<file path="src/rtl/trajectory_pkg.sv">
// Shared types and constants for the trajectory result transmitter:
// FSM state encoding, default header bytes, frame length and the
// byte-selection helper used to serialise one captured sample.
package trajectory_pkg;

  typedef enum logic [1:0] {
    ST_IDLE,
    ST_REQ,
    ST_WAIT_HI,
    ST_WAIT_LO
  } tx_state_t;

  localparam logic [7:0] HDR_DATA_DEFAULT = 8'hA5;
  localparam logic [7:0] HDR_LAST_DEFAULT = 8'hAE;

  localparam int         FRAME_BYTES = 6;
  localparam int         IDX_W       = 3;
  localparam logic [IDX_W-1:0] LAST_IDX = IDX_W'(FRAME_BYTES - 1);

  // Byte 'idx' of a frame: header, x hi, x lo, y hi, y lo, checksum.
  // The checksum covers only the four coordinate bytes.
  function automatic logic [7:0] frame_byte(input logic [IDX_W-1:0] idx,
                                            input logic [15:0]      x,
                                            input logic [15:0]      y,
                                            input logic [7:0]       hdr);
    logic [7:0] csum;
    csum = x[15:8] ^ x[7:0] ^ y[15:8] ^ y[7:0];
    case (idx)
      3'd0:    return hdr;
      3'd1:    return x[15:8];
      3'd2:    return x[7:0];
      3'd3:    return y[15:8];
      3'd4:    return y[7:0];
      default: return csum;
    endcase
  endfunction

endpackage

</file>
<file path="src/rtl/trajectory_sync2.sv">
// Two-flop synchronizer bringing an asynchronous level into the clk domain.
// Both flops reset to 0 so the downstream logic sees "no acknowledge".
module trajectory_sync2 (
  input  logic clk,
  input  logic rst_n,
  input  logic i_d,
  output logic o_q
);

  logic r_meta;
  logic r_sync;

  // Shift the raw level through two flops; only r_sync is used downstream.
  always_ff @(posedge clk or negedge rst_n) begin
    if (!rst_n) begin
      r_meta <= 1'b0;
      r_sync <= 1'b0;
    end else begin
      // NOTE: non-blocking assignments make both flops sample the old values,
      // so this is a true two-stage shift and not a single wire.
      r_meta <= i_d;
      r_sync <= r_meta;
    end
  end

  assign o_q = r_sync;

endmodule

</file>
<file path="src/rtl/trajectory_result_tx.sv">
// Serialises trajectory samples (x, y, last) into six-byte frames sent to an
// external host over a four-phase req/ack byte handshake. One sample is held
// at a time; the core is stalled via s_ready while a frame is in flight.
module trajectory_result_tx
  import trajectory_pkg::*;
#(
  parameter logic [7:0] HDR_DATA = HDR_DATA_DEFAULT,
  parameter logic [7:0] HDR_LAST = HDR_LAST_DEFAULT
) (
  input  logic        clk,
  input  logic        rst_n,
  input  logic [15:0] s_x,
  input  logic [15:0] s_y,
  input  logic        s_last,
  input  logic        s_valid,
  output logic        s_ready,
  output logic [7:0]  tx_data,
  output logic        tx_valid,
  input  logic        tx_ack,
  output logic [7:0]  frame_cnt,
  output logic        busy
);

  logic             w_ack_s;
  logic [7:0]       w_hdr_in;
  logic [7:0]       w_hdr_cap;
  logic [IDX_W-1:0] w_idx_nxt;
  logic [7:0]       w_next_byte;
  logic             w_last_byte;

  tx_state_t        r_state;
  logic [15:0]      r_x;
  logic [15:0]      r_y;
  logic             r_last;
  logic [IDX_W-1:0] r_idx;
  logic [7:0]       r_tx_data;
  logic             r_tx_valid;
  logic [7:0]       r_frame_cnt;

  // The host acknowledge is asynchronous; never look at tx_ack directly.
  trajectory_sync2 u_ack_sync (
    .clk   (clk),
    .rst_n (rst_n),
    .i_d   (tx_ack),
    .o_q   (w_ack_s)
  );

  // Header for a sample being accepted now, and for the captured sample.
  assign w_hdr_in  = s_last ? HDR_LAST : HDR_DATA;
  assign w_hdr_cap = r_last ? HDR_LAST : HDR_DATA;

  // Next byte of the frame, loaded when the current byte's handshake closes.
  assign w_idx_nxt   = r_idx + 1'b1;
  assign w_next_byte = frame_byte(w_idx_nxt, r_x, r_y, w_hdr_cap);
  assign w_last_byte = (r_idx == LAST_IDX);

  // Handshake FSM with registered tx outputs. The first byte is loaded on the
  // capture edge so tx_valid rises the cycle after the sample is accepted.
  always_ff @(posedge clk or negedge rst_n) begin
    if (!rst_n) begin
      r_state     <= ST_IDLE;
      r_x         <= '0;
      r_y         <= '0;
      r_last      <= 1'b0;
      r_idx       <= '0;
      r_tx_data   <= 8'h00;
      r_tx_valid  <= 1'b0;
      r_frame_cnt <= 8'h00;
    end else begin
      case (r_state)
        ST_IDLE: begin
          if (s_valid) begin
            r_x        <= s_x;
            r_y        <= s_y;
            r_last     <= s_last;
            r_idx      <= '0;
            r_tx_data  <= w_hdr_in;
            r_tx_valid <= 1'b1;
            r_state    <= ST_REQ;
          end
        end

        // Request is already on the pins; give the host one full cycle.
        ST_REQ: begin
          r_state <= ST_WAIT_HI;
        end

        // An ack that is already high on entry closes this phase at once.
        ST_WAIT_HI: begin
          if (w_ack_s) begin
            r_tx_valid <= 1'b0;
            r_state    <= ST_WAIT_LO;
          end
        end

        // Wait for the host to release ack before moving to the next byte.
        ST_WAIT_LO: begin
          if (!w_ack_s) begin
            if (w_last_byte) begin
              r_frame_cnt <= r_frame_cnt + 8'd1;
              r_tx_data   <= 8'h00;
              r_state     <= ST_IDLE;
            end else begin
              r_idx      <= w_idx_nxt;
              r_tx_data  <= w_next_byte;
              r_tx_valid <= 1'b1;
              r_state    <= ST_REQ;
            end
          end
        end

        default: r_state <= ST_IDLE;
      endcase
    end
  end

  assign s_ready   = (r_state == ST_IDLE);
  assign busy      = (r_state != ST_IDLE);
  assign tx_data   = r_tx_data;
  assign tx_valid  = r_tx_valid;
  assign frame_cnt = r_frame_cnt;

endmodule
</file>
<file path="config.mk">
export PLATFORM = ihp-sg13g2
export DESIGN_NAME = trajectory_result_tx
export DESIGN_NICKNAME = d
export VERILOG_FILES = /design/src/rtl/trajectory_pkg.sv /design/src/rtl/trajectory_sync2.sv /design/src/rtl/trajectory_result_tx.sv
export SDC_FILE = /design/constraint.sdc
export NUM_CORES = 1
export LEC_CHECK = 0
export BUFFER_PORTS_ARGS = -buffer_cell sg13g2_buf_2
export CORE_MARGIN = 17
export CORE_UTILIZATION = 56
export DETAILED_ROUTE_END_ITERATION = 7
export PLACE_DENSITY = 0.82
export SYNTH_ARGS = -nofsm -noshare
export SYNTH_HDL_FRONTEND = slang
export SYNTH_HIERARCHICAL = 1
export SYNTH_SLANG_ARGS = --single-unit
</file>
<file path="constraint.sdc">
create_clock -name clk -period 1.35 [get_ports clk]
set_input_delay 0.2025 -clock clk [delete_from_list [all_inputs] [get_ports clk]]
set_output_delay 0.2025 -clock clk [all_outputs]
set_load 0.02 [all_outputs]
</file>
==> results of run 1 <==
==> per-layer routing <==
metal   global-route usage  share of wire  vias to the layer above
Metal3               0.126           0.45                       35
Metal4             0.00172          0.017                        0
Metal2               0.196           0.53                      908
Metal5                   0              0                        -
Metal1                   -              -                     1091
==> registers in the layout, summed over array words and instances, names as in the netlist <==
name / cells
r_x: 16
r_y: 16
frame_cnt: 8
tx_data: 8
r_idx: 3
r_state: 2
r_last: 1
tx_valid: 1
u_ack_sync/o_q: 1
u_ack_sync/r_meta: 1
==> final timing paths <==
kind | to | depth (start not counted) | slack (ns)
worst min-delay path | r_y[7] | 2 | 0.06
worst max-delay path | frame_cnt[7] | 5 | 0.13
worst max register to register | frame_cnt[7] | 5 | 0.13
max in group asynchronous | r_state[1] | 3 | 0.84
min in group asynchronous | r_x[4] | 1 | 0.13
worst min register to register | u_ack_sync/o_q | 0 | 0.19
==> cell usage after synthesis, drive strengths merged <==
| cell | n |
|---|---|
| and4 | 1 |
| mux2 | 36 |
| xor2 | 12 |
| o21ai | 15 |
| xnor2 | 20 |
| buf | 10 |
| nand3b | 2 |
| or2 | 1 |
| and2 | 2 |
| nand3 | 5 |
| inv | 7 |
| nor3 | 10 |
| nor2b | 7 |
| a221oi | 1 |
| nand2 | 21 |
| a21oi | 10 |
| a21o | 4 |
| nor2 | 9 |
| nand2b | 5 |
| dfrbpq | 57 |
| nor4 | 1 |
| a22oi | 7 |
| mux4 | 3 |
==> layout make-up <==
type | instances | area, sq um
clock buffer | 17 | 392
sequential | 57 | 2790
clock inverter | 7 | 38.1
timing repair buffer | 83 | 724
multi-input combinational | 172 | 2150
inverter | 7 | 38.1
fill | 396 | 2490
==> power by group through the flow <==
| stage | Sequential, mW | Clock (mW) | Combinational (mW) |
|---|---|---|---|
| 2_1_floorplan | 3.63 | 0 | 1.61 |
| 3_3_place_gp | 3.65 | 0 | 2.05 |
| 3_5_place_dp | 3.68 | 0 | 2.09 |
| 4_1_cts | 3.66 | 1.41 | 2.10 |
| 5_1_grt | 3.73 | 1.50 | 2.34 |
| 6_report | 3.65 | 1.39 | 2.11 |
==> cells by family (layout without fill, tap and decap cells) <==
| family | after synthesis | count (layout) |
|---|---|---|
| AND/OR/NAND/NOR | 64 | 64 |
| flip-flops | 57 | 57 |
| multiplexers | 39 | 39 |
| AO/OA/AOI/OAI | 37 | 37 |
| XOR/XNOR | 32 | 32 |
| buffers and inverters | 17 | 114 |
==> repair_timing <==
action | CTS | global route
setup buffers | 0 | 0
hold buffers | 1 | 0
gates resized for setup | 0 | 0
endpoints found under the hold margin | 1 | 0
==> results.md, run 1 <==
Clock network:
- The clock sink count is 57.
- The maximum number of buffers from clock root to sink is 2.
- The clock edge transition at the registers on the reported setup and hold paths is 0.03 ns.
- The clock latency on the worst-skew pair is 0.33 ns.
- The depth of the CTS H-tree is 4.
- The clock tree from TritonCTS is done.
- The CTS root buffer is sg13g2_buf_4.
- The total clock buffers created by CTS is 17.

Global route:
- The via count of the first global-routing pass is 2,245.
- The global route total overflow is 0.
- The pin count of the biggest net entering global routing is 17.
- The number of antenna violations at the first check in global routing is 0.
- The first global-routing pass estimated 14,100 um of wire.
- The aggregate global-route resource usage is 0.0789.

Placement:
- The wire-length estimate of the detail-placed layout is 6810 um.
- The worst setup slack after placement is 0.157 ns.
- The cell total after placement is 318.
- The cell area after placement is 5690 sq um.
- Routability-driven placement finished with a final weighted congestion of 0.510.
- Input and output buffers added on the ports amount to 55.

Setup path:
- By startpoint and endpoint, the worst setup path is classified as flop to flop.
- The buffering stage count on the worst path with inverters included is 0.
- The worst setup path is launched from a flop.
- The critical path launch point is r_state[0].
- In this run the worst path has a maximum fanout of 7.
- For the worst setup path, the data arrival time is 1.43 ns.
- Walking the worst path, the cells encountered are nand3b_1 > nor3_2 > and4_1 > nand3_1 > xnor2_1.
- The delay of the slowest critical-path stage is 0.25 ns.
- The cell at the slowest stage of the critical path is sg13g2_and4_1.
- The kind of cell adding the most delay to the critical path is simple AND/OR/NAND/NOR gates.
- The launch point of the worst reg-to-reg path is r_state[0].
- The endpoint kind of the worst setup timing path is a flop.
- At the worst endpoint, the required time is 1.56 ns.

Timing:
- Adding up every negative setup slack in the final design gives 0 ns.
- On the final layout, the worst clock skew is 0.00537 ns.
- At the pin with the least slew margin, the transition time is 0.315 ns.
- The headroom to the max-slew limit is 0.874.
- Derived from the worst setup path, the maximum achievable clock frequency is 822 MHz.
- Setup repair after global routing left no endpoint under its margin.
- After layout, the worst setup slack is 0.134 ns.
- The final critical-path required period is 1.22 ns.
- The post-route clock period utilization is 0.901.
- The number of endpoints with negative hold slack in the final report was 0.
- Across all hold checks on the routed design, the worst slack comes to 0.0616 ns.
- The final count of pins violating max slew is 0.
- Setup violations remaining at the end of the flow were counted as 0.
- The number of max-fanout violations in the final report is 1.

Floorplanning:
- The vertical extent of the die is 129 um.
- During I/O placement, the number of pins put on the boundary was 56.
- The die is 129 um wide.
- The number of tapcells is 0.
- The core box area is 8620 sq um.
- The initial core utilization is 0.592.
- The floorplan step defined a die boundary enclosing 16,800 sq um.
- The number of cell rows is 24.

Synthesis:
- The warning count from the yosys run is 4.
- The cell type with the highest aggregate area in the netlist is sg13g2_dfrbpq_1.
- In this run, synthesis produced a sequential element count of 57.
- The main combinational cell family by area after synthesis is multiplexers.
- The XOR/XNOR share of the synthesized area is 0.0910.
- The distinct cell type count of the synthesized netlist is 26.
- The post-synthesis cell count is 246.
- Yosys attributes the largest share of cell area to sg13g2_dfrbpq_1 (55%), sg13g2_mux2_1 (13%), sg13g2_xnor2_1 (5.7%).
- The share of the Yosys chip area taken by registers is 0.547.
- A synthesized cell averages 20.8 sq um.
- The complex-gate fraction of the synthesized area is 0.0721.
- After synthesis the cells add up to 5110 sq um.
- Of the post-synthesis cell area, the dominant cell type holds 0.547.
- Of the post-synthesis cell area, the part taken by muxes is 0.150.
- The simple-gate area share of the yosys netlist is 0.107.
- The net count after synthesis is 283.

Detailed routing:
- The sum of Metal3 wire segment lengths after detailed routing is 3940 um.
- The final route contains 2,034 vias.
- The wire length on Metal2 is 4640 um.
- The first detailed-routing pass took 4 iterations.
- The number of vias per cell after detailed routing is 5.93.
- After detailed routing, the Metal4 layer carries 145 um of wire.
- After detailed routing, the total wire length is 8730 um.
- The count of nets left with antenna violations after detail routing is 0.
- After the first detailed-routing iteration, the DRC count stood at 133.
- The routed length per placed instance is 25.4 um.
- After detailed routing, the number of remaining DRC violations is 0.

Run status:
- The run finished, with violations left.
- The checks that failed: fanout limit.

Cells and area:
- In the layout the commonest cells are sg13g2_buf_2 (58), sg13g2_dfrbpq_1 (57), sg13g2_mux2_1 (36).
- The most common cell after layout, fill and taps aside is sg13g2_buf_2.
- In the final design database the tool counted 375 nets.
- The number of antenna diodes in the final layout is 0.
- In the final layout, the share of cells above drive strength 1 is 0.224.
- From synthesis to final layout, the design area changed by 20.1%.
- With fillers left out, the area of the finished cells amounts to 6130 sq um.
- At the end of the flow the core is filled with cells to 0.711.
- The final non-filler cell total is 343.

Power and ir drop:
- Summed over all cells, the static leakage comes to 198 nW.
- The fraction of power consumed by sequential logic is 0.510.
- Internal power comes to 5.31 mW.
- The maximum vdd drop is 8870 uV.
- Power comes to 7.15 mW.
- Of the total power, the share spent switching nets is 0.258.
- Summed over all nets, the switching power comes to 1.84 mW.
- The fraction of power consumed by combinational cells is 0.295.
- The clock network fraction of total power is 0.195.
- The power density relative to cell area is 1170 nW/um^2.

Worst hold path:
- In this run the most critical hold path is launched from s_y[7].
- The min-delay analysis places its worst path in the category input port to flop.

Job:
- The tool flagged a number of max-cap violations equal to 0.
No activity file was read; power rests on OpenSTA's default activity.
==> run 2: changes to the inputs <==
--- a/config.mk
+++ b/config.mk
@@ -9,6 +9,7 @@
 export CORE_MARGIN = 17
 export CORE_UTILIZATION = 56
 export DETAILED_ROUTE_END_ITERATION = 7
+export HOLD_SLACK_MARGIN = 0.15
 export PLACE_DENSITY = 0.82
 export SYNTH_ARGS = -nofsm -noshare
 export SYNTH_HDL_FRONTEND = slang
==> run 2 against run 1 <==
Effect of this change:
- the flow still finishes with violations (fanout limit)
- worst hold slack better by 0.13 ns
- die area stayed put
- setup slack lost 0.0052 ns
- critical path type unchanged
- largest cell class unchanged
==> results.md, run 2 (synthesis gave the netlist of run 1 again) <==
Run status:
- The flow ran to the end, but the final reports show violations.
- The final reports fail on fanout limit.

Setup path:
- The data arrival time of the critical path is 1.44 ns (about the same).
- The buffering stage count on the worst path with inverters included is 0 (unchanged).
- The type of origin of the critical path is a flop.
- In this run the critical register-to-register path is captured at tx_data[2].
- The instance count on the critical path is 5 (unchanged).
- The required time at the endpoint of the critical path is 1.57 ns (about the same).
- The setup slack of the most critical reg-to-reg path is 0.13 ns (about the same).
- On the critical path the largest part of the delay comes from compound AO/OA/AOI/OAI gates.
- The top fanout value on the critical path is 7 (unchanged).
- The worst setup path category is flop to flop.
- The length in cells of the worst reg-to-reg path is 5 (unchanged).
- The launch point of the worst reg-to-reg path is r_state[0].
- The delay of the slowest critical-path stage is 0.23 ns (-0.02 ns).
- In this run the worst setup path begins at r_state[0].
- The critical path endpoint is tx_data[2].
- For this design, the slowest cell found on the critical path is sg13g2_o21ai_1.
- STA classifies the critical path endpoint as a flop.
- The most numerous cell type found on the critical path is sg13g2_o21ai_1.
- Walking the worst path, the cells encountered are nand2b_1 > o21ai_1 > o21ai_1 > nor3_1 > a21o_1.

Timing:
- Setup repair after global routing left no endpoint under its margin.
- The final count of pins violating max slew came to 0 (unchanged).
- The total negative setup slack was 0 ns (unchanged).
- The worst-case clock skew is 0.00491 ns (-0.000459 ns).
- The post-route clock period utilization was 0.905 (+0.00388).
- The final critical-path required period was 1.22 ns (+0.00524 ns).
- The final-report setup violation count is 0 (unchanged).
- The number of endpoints with negative hold slack in the final report is 0 (unchanged).
- The number of max-fanout violations in the final report is 1 (unchanged).
- The slew at the pin closest to its max-slew limit is 0.312 ns (-0.00315 ns).
- The highest clock rate was 819 MHz (-0.43%).
- The final hold slack came to 0.193 ns (+0.132 ns).
- The headroom to the max-slew limit is 0.876 (+0.00126).
- The final setup slack of the worst path is 0.129 ns (-0.00524 ns).

Global route:
- The global route total overflow is 0 (unchanged).
- The number of antenna violations at the first check in global routing was 0 (unchanged).
- The via count of the first global-routing pass is 2,400 (+6.9%).
- The aggregate global-route resource usage is 0.0889 (+0.0100).
- The pin count of the biggest net entering global routing is 17 (unchanged).
- The global-route wire length before repair was 15,800 um (+12%).

Detailed routing:
- The detailed-route via count was 2,203 (+8.3%).
- The number of iterations in the first detailed-routing pass is 4 (unchanged).
- The sum of Metal3 wire segment lengths after detailed routing is 4030 um (+2.2%).
- The detailed-routed wire length on Metal4 came to 350 um (+140%).
- The number of vias per cell after detailed routing came to 5.84 (-1.5%).
- The routed length per placed instance is 26.2 um (+3.0%).
- The first-iteration detailed-routing DRC count was 164 (+23%).
- The DRC violations left is 0 (unchanged).
- The wire length on Metal2 is 5510 um (+19%).
- After detailed routing, no signal wire sits above Metal4.
- The count of nets left with antenna violations after detail routing is 0 (unchanged).
- The aggregate routed wire length came to 9880 um (+13%).

Placement:
- The worst setup slack after placement was 0.157 ns (unchanged).
- The quantity of I/O buffers inserted on ports is 55 (unchanged).
- The HPWL after detailed placement is 6810 um (unchanged).
- The cell area after placement was 5690 sq um (unchanged).
- The global placement routability congestion was 0.510 (unchanged).

Clock network:
- The clock edge transition at the registers on the reported setup and hold paths is 0.03 ns (about the same).
- The clock latency on the worst-skew pair was 0.34 ns (about the same).
- The clock sink count is 57 (unchanged).
- The count of instances resized after the clock tree is built is 0 (unchanged).
- CTS placed an instance of sg13g2_buf_4 at the clock tree root.
- The depth of the CTS H-tree came to 4 (unchanged).
- The maximum number of buffers from clock root to sink is 2 (unchanged).
- The count of buffers added by post-CTS timing repair for setup is 0 (unchanged).
- The total clock buffers created by CTS is 17 (unchanged).
- TritonCTS built the clock tree.
- The quantity of hold-fixing buffers added after cts was 35 (+34).

Floorplanning:
- The number of cell rows was 24 (unchanged).
- The number of tapcells is 0 (unchanged).
- The x dimension of the die is 129 um (unchanged).
- The vertical extent of the die came to 129 um (unchanged).
- The core box area was 8620 sq um (unchanged).
- The initial core utilization is 0.592 (unchanged).
- The number of ports placed on the die boundary is 56 (unchanged).
- The total die area is 16,800 sq um (unchanged).

Power and ir drop:
- The cell-internal power is 5.36 mW (+1.0%).
- The leakage power of the design is 179 nW (-9.5%).
- The clock network fraction of total power was 0.193 (-0.002).
- The fraction of power consumed by combinational cells is 0.304 (+0.009).
- The fraction of power consumed by sequential logic came to 0.502 (-0.008).
- The power density relative to cell area is 1090 nW/um^2 (-6.5%).
- The maximum vdd drop is 8000 uV (-9.8%).
- The switching share of power is 0.265 (+0.00709).
- The power spent charging and discharging nets is 1.93 mW (+4.8%).

Cells and area:
- The post-route standard cell area excluding fillers is 6690 sq um (+9.1%).
- The largest registers in the layout are r_x x16, r_y x16.
- In the layout the commonest cells are sg13g2_buf_2 (58), sg13g2_dfrbpq_1 (57), sg13g2_mux2_1 (36).
- The area growth from synthesis to layout is 31.0%.
- The number of nets in the final layout is 409 (+9.1%).
- The number of antenna repair diodes is 0 (unchanged).
- The most common cell after layout, fill and taps aside is sg13g2_buf_2.
- The share of final-layout standard cells stronger than drive strength 1 came to 0.204 (-0.0202).

Job:
- The max-cap check violation count was 0 (unchanged).

Worst hold path:
- The tightest min-delay check is of the flop to flop type.
-- run 2: changes by cell type in the layout (fill, tap and decap cells not counted) --
cell,before,now
sg13g2_dlygate4sd3_1,1,35
-- run 2: metrics by stage --
step | instances | total power, mW | utilization
after floorplan | 246 | 5.24 | -
after global placement | 318 | 5.71 | 0.660
after detailed placement | 318 | 5.76 | 0.660
after CTS | 377 | 7.23 | 0.776
after global routing | 377 | 7.70 | 0.776
final | 377 | 7.30 | 0.776
-- run 2: metal layers --
| metal | vias up | track usage |
|---|---|---|
| Metal5 | - | 0 |
| Metal2 | 986 | 0.231 |
| Metal3 | 53 | 0.129 |
| Metal4 | 0 | 0.00886 |
| Metal1 | 1164 | - |
-- run 2: how the worst min path moves through the flow --
stage	from	endpoint	slack [ns]	depth (start not counted)
6_report	u_ack_sync/r_meta	u_ack_sync/o_q	0.19	0
5_1_grt	u_ack_sync/r_meta	u_ack_sync/o_q	0.20	0
4_1_cts	u_ack_sync/r_meta	u_ack_sync/o_q	0.19	0
3_5_place_dp	u_ack_sync/r_meta	u_ack_sync/o_q	0.18	0
3_3_place_gp	u_ack_sync/r_meta	u_ack_sync/o_q	0.18	0
2_1_floorplan	u_ack_sync/r_meta	u_ack_sync/o_q	0.18	0
-- run 2: power groups by stage --
stage	combinational, mW	sequential (mW)	clock [mW]
after floorplan	1.61	3.63	0
after global placement	2.05	3.65	0
after detailed placement	2.09	3.68	0
after CTS	2.16	3.66	1.41
after global routing	2.45	3.74	1.51
final	2.22	3.67	1.41
-- run 2: area by class of cell --
class,instances,area (sq um)
inverters,7,38.1
clock buffers,17,392
flip-flops and latches,57,2790
fillers,343,1930
repair buffers,117,1280
clock inverters,7,38.1
multi-input cells,172,2150
==> run 3: changes to the inputs <==
--- a/config.mk
+++ b/config.mk
@@ -7,10 +7,12 @@
 export LEC_CHECK = 0
 export BUFFER_PORTS_ARGS = -buffer_cell sg13g2_buf_2
 export CORE_MARGIN = 17
-export CORE_UTILIZATION = 56
+export CORE_UTILIZATION = 57
+export CTS_BUF_LIST = sg13g2_buf_2 sg13g2_buf_4 sg13g2_buf_8
 export DETAILED_ROUTE_END_ITERATION = 7
 export HOLD_SLACK_MARGIN = 0.15
-export PLACE_DENSITY = 0.82
+export PLACE_DENSITY = 0.83
+export SETUP_SLACK_MARGIN = 0.15
 export SYNTH_ARGS = -nofsm -noshare
 export SYNTH_HDL_FRONTEND = slang
 export SYNTH_HIERARCHICAL = 1
==> run 3 against run 2 <==
Effect of this change:
- the flow still finishes with violations (fanout limit)
- via count up 0.68%
- worst hold slack better by 0.0030 ns
- sequential power barely moved
- die area fell by 1.3%
- global-route usage decreased by 0.39 points
- final cell count rose by 1.3%
- first-iteration DRC count is 18% higher
- sequential share of layout area is 0.41 points lower
- non-clock buffer count up 5
- critical endpoint is now tx_data[7]
- largest power group unchanged
==> results.md, run 3 (synthesis gave the netlist of run 1 again) <==
Floorplanning:
- The number of cell rows was 24 (unchanged).
- The x dimension of the die was 129 um (-0.65%).
- The total die area was 16,500 sq um (-1.3%).
- The vertical extent of the die is 129 um (-0.65%).
- The number of ports placed on the die boundary came to 56 (unchanged).
- The number of tapcells is 0 (unchanged).
- The core box area was 8530 sq um (-1.0%).
- The initial core utilization is 0.598 (+0.00604).

Detailed routing:
- The routed length per placed instance is 24.7 um (-5.7%).
- The detailed-route via count is 2,218 (+0.68%).
- The number of vias per cell after detailed routing was 5.81 (-0.64%).
- The DRC violations left is 0 (unchanged).
- The count of nets left with antenna violations after detail routing came to 0 (unchanged).
- The first-iteration detailed-routing DRC count came to 193 (+18%).
- The number of iterations in the first detailed-routing pass came to 5 (+1).
- The aggregate routed wire length was 9440 um (-4.5%).

Setup path:
- The endpoint kind of the worst setup timing path is a flop.
- STA classifies the critical path startpoint as a flop.
- The required time at the endpoint of the critical path is 1.56 ns (about the same).
- The worst setup path category is flop to flop.
- The worst register-to-register path ends at tx_data[7].
- The length in cells of the worst reg-to-reg path came to 6 (+1).
- The launch point of the worst reg-to-reg path is r_state[0].
- The data arrival time of the critical path is 1.36 ns (-0.08 ns).
- Tracing the worst setup path back leads to its startpoint at r_state[0].
- The setup slack of the most critical reg-to-reg path was 0.20 ns (+0.07 ns).
- The top fanout value on the critical path came to 7 (unchanged).

Power and ir drop:
- The power density relative to cell area is 1080 nW/um^2 (-0.85%).
- The leakage power of the design is 172 nW (-4.1%).
- The maximum vdd drop was 10,300 uV (+29%).

Global route:
- The global route total overflow is 0 (unchanged).
- The via count of the first global-routing pass is 2,341 (-2.5%).
- The global-route wire length before repair is 15,100 um (-4.1%).
- The number of antenna violations at the first check in global routing is 0 (unchanged).
- The aggregate global-route resource usage is 0.0850 (-0.00392).
- The pin count of the biggest net entering global routing is 17 (unchanged).

Timing:
- The slew at the pin closest to its max-slew limit is 0.238 ns (-0.0737 ns).
- The final count of pins violating max slew is 0 (unchanged).
- The number of endpoints with negative hold slack in the final report is 0 (unchanged).
- The final hold slack was 0.196 ns (+0.00304 ns).
- The final critical-path required period was 1.15 ns (-0.0728 ns).
- The highest clock rate is 871 MHz (+6.3%).
- The worst-case clock skew is 0.00534 ns (+0.000426 ns).
- The headroom to the max-slew limit is 0.905 (+0.0294).
- The total negative setup slack came to 0 ns (unchanged).
- Setup repair after global routing could not meet its margin everywhere.
- The post-route clock period utilization is 0.851 (-0.0539).
- The final-report setup violation count was 0 (unchanged).
- The number of max-fanout violations in the final report is 1 (unchanged).

Placement:
- The HPWL after detailed placement is 6720 um (-1.3%).
- The global placement routability congestion is 0.504 (-1.1%).
- The quantity of I/O buffers inserted on ports is 55 (unchanged).
- The cell area after placement is 5680 sq um (about the same).

Run status:
- The run finished, with violations left.
- The checks that failed: fanout limit.

Cells and area:
- The post-route standard cell area excluding fillers is 6760 sq um (+1.0%).
- The number of antenna repair diodes is 0 (unchanged).
- The top cell types in the final layout, fill and taps aside, are sg13g2_buf_2 (61), sg13g2_dfrbpq_1 (57), sg13g2_mux2_1 (36).
- The largest registers in the layout are r_x x16, r_y x16.
- The most common cell after layout, fill and taps aside is sg13g2_buf_2.
- The share of final-layout standard cells stronger than drive strength 1 is 0.220 (+0.0157).
- The layout overhead on the synthesized area is 32.3%.
- The number of nets in the final layout is 414 (+1.2%).

Worst hold path:
- The path type of the worst min-delay path is flop to flop.
- The depth of the worst hold-timing path is 0 (unchanged).
- The launch instance of the worst min-delay path is u_ack_sync/r_meta.
- The worst hold path terminates at u_ack_sync/o_q.

Clock network:
- The CTS root buffer is sg13g2_buf_4.
- The clock sink count came to 57 (unchanged).
- The total clock buffers created by CTS is 17 (unchanged).
- The clock latency on the worst-skew pair is 0.33 ns (about the same).
- The clock tree from TritonCTS is done.
- The maximum number of buffers from clock root to sink is 2 (unchanged).
- The depth of the CTS H-tree came to 4 (unchanged).
- The clock edge transition at the registers on the reported setup and hold paths is 0.03 ns (about the same).

Job:
- The max-cap check violation count is 0 (unchanged).
==> run 3: cell count changes in the layout (fill, tap and decap cells not counted), sizes merged <==
cell  change
buf       +5
==> run 3: how the worst max path moves through the flow <==
stage / to / slack (ns) / cells after the start
floorplan: frame_cnt[7] / 0.16 / 6
global placement: frame_cnt[7] / 0.21 / 5
detailed placement: tx_data[7] / 0.14 / 5
CTS: frame_cnt[7] / 0.15 / 5
global route: frame_cnt[7] / 0.11 / 6
finish: tx_data[7] / 0.20 / 6
==> run 3: final cells by class <==
type	instances	area (sq um)
clock buffer	17	392
multi-input combinational	172	2150
sequential	57	2790
inverter	7	38.1
fill	321	1780
timing repair buffer	122	1340
clock inverter	7	38.1
==> run 3: per-layer routing <==
layer,routed length (um),vias to the layer above,GRT usage,share of wire
Metal2,5260,990,0.230,0.56
Metal3,3880,57,0.122,0.41
Metal1,-,1171,-,-
Metal4,312,0,0.00173,0.033
Metal5,0,-,0,0
==> run 3: power by group <==
part	switching, mW	internal (mW)
clock	0.497	0.906
sequential	0.397	3.25
combinational	1.01	1.24
total	1.90	5.40
==> run 3: critical path, cell delays in order (launching register included) <==
cell and delay (ns):
sg13g2_dfrbpq_1 0.22, sg13g2_nand2b_1 0.18, sg13g2_o21ai_1 0.21, sg13g2_o21ai_1 0.09, sg13g2_buf_4 0.10, sg13g2_nor3_1 0.13
sg13g2_a21o_1 0.10
==> run 3: timing repair <==
action / in CTS / in global routing
setup buffers: 1 / 6
hold endpoints to repair: 37 / 0
pin swaps: 0 / 5
setup endpoints to repair: 1 / 13
hold buffers: 35 / 0
gates resized for setup: 0 / 2
==> run 3: stage by stage <==
| step | total power, mW | setup WS, ns | cells | util |
|---|---|---|---|---|
| after detailed placement | 5.77 | 0.137 | 316 | 0.666 |
| after global placement | 5.70 | 0.206 | 316 | 0.666 |
| final | 7.31 | 0.202 | 382 | 0.791 |
| after CTS | 7.27 | 0.151 | 376 | 0.784 |
| after floorplan | 5.24 | 0.162 | 246 | - |
| after global routing | 7.70 | 0.114 | 382 | 0.791 |
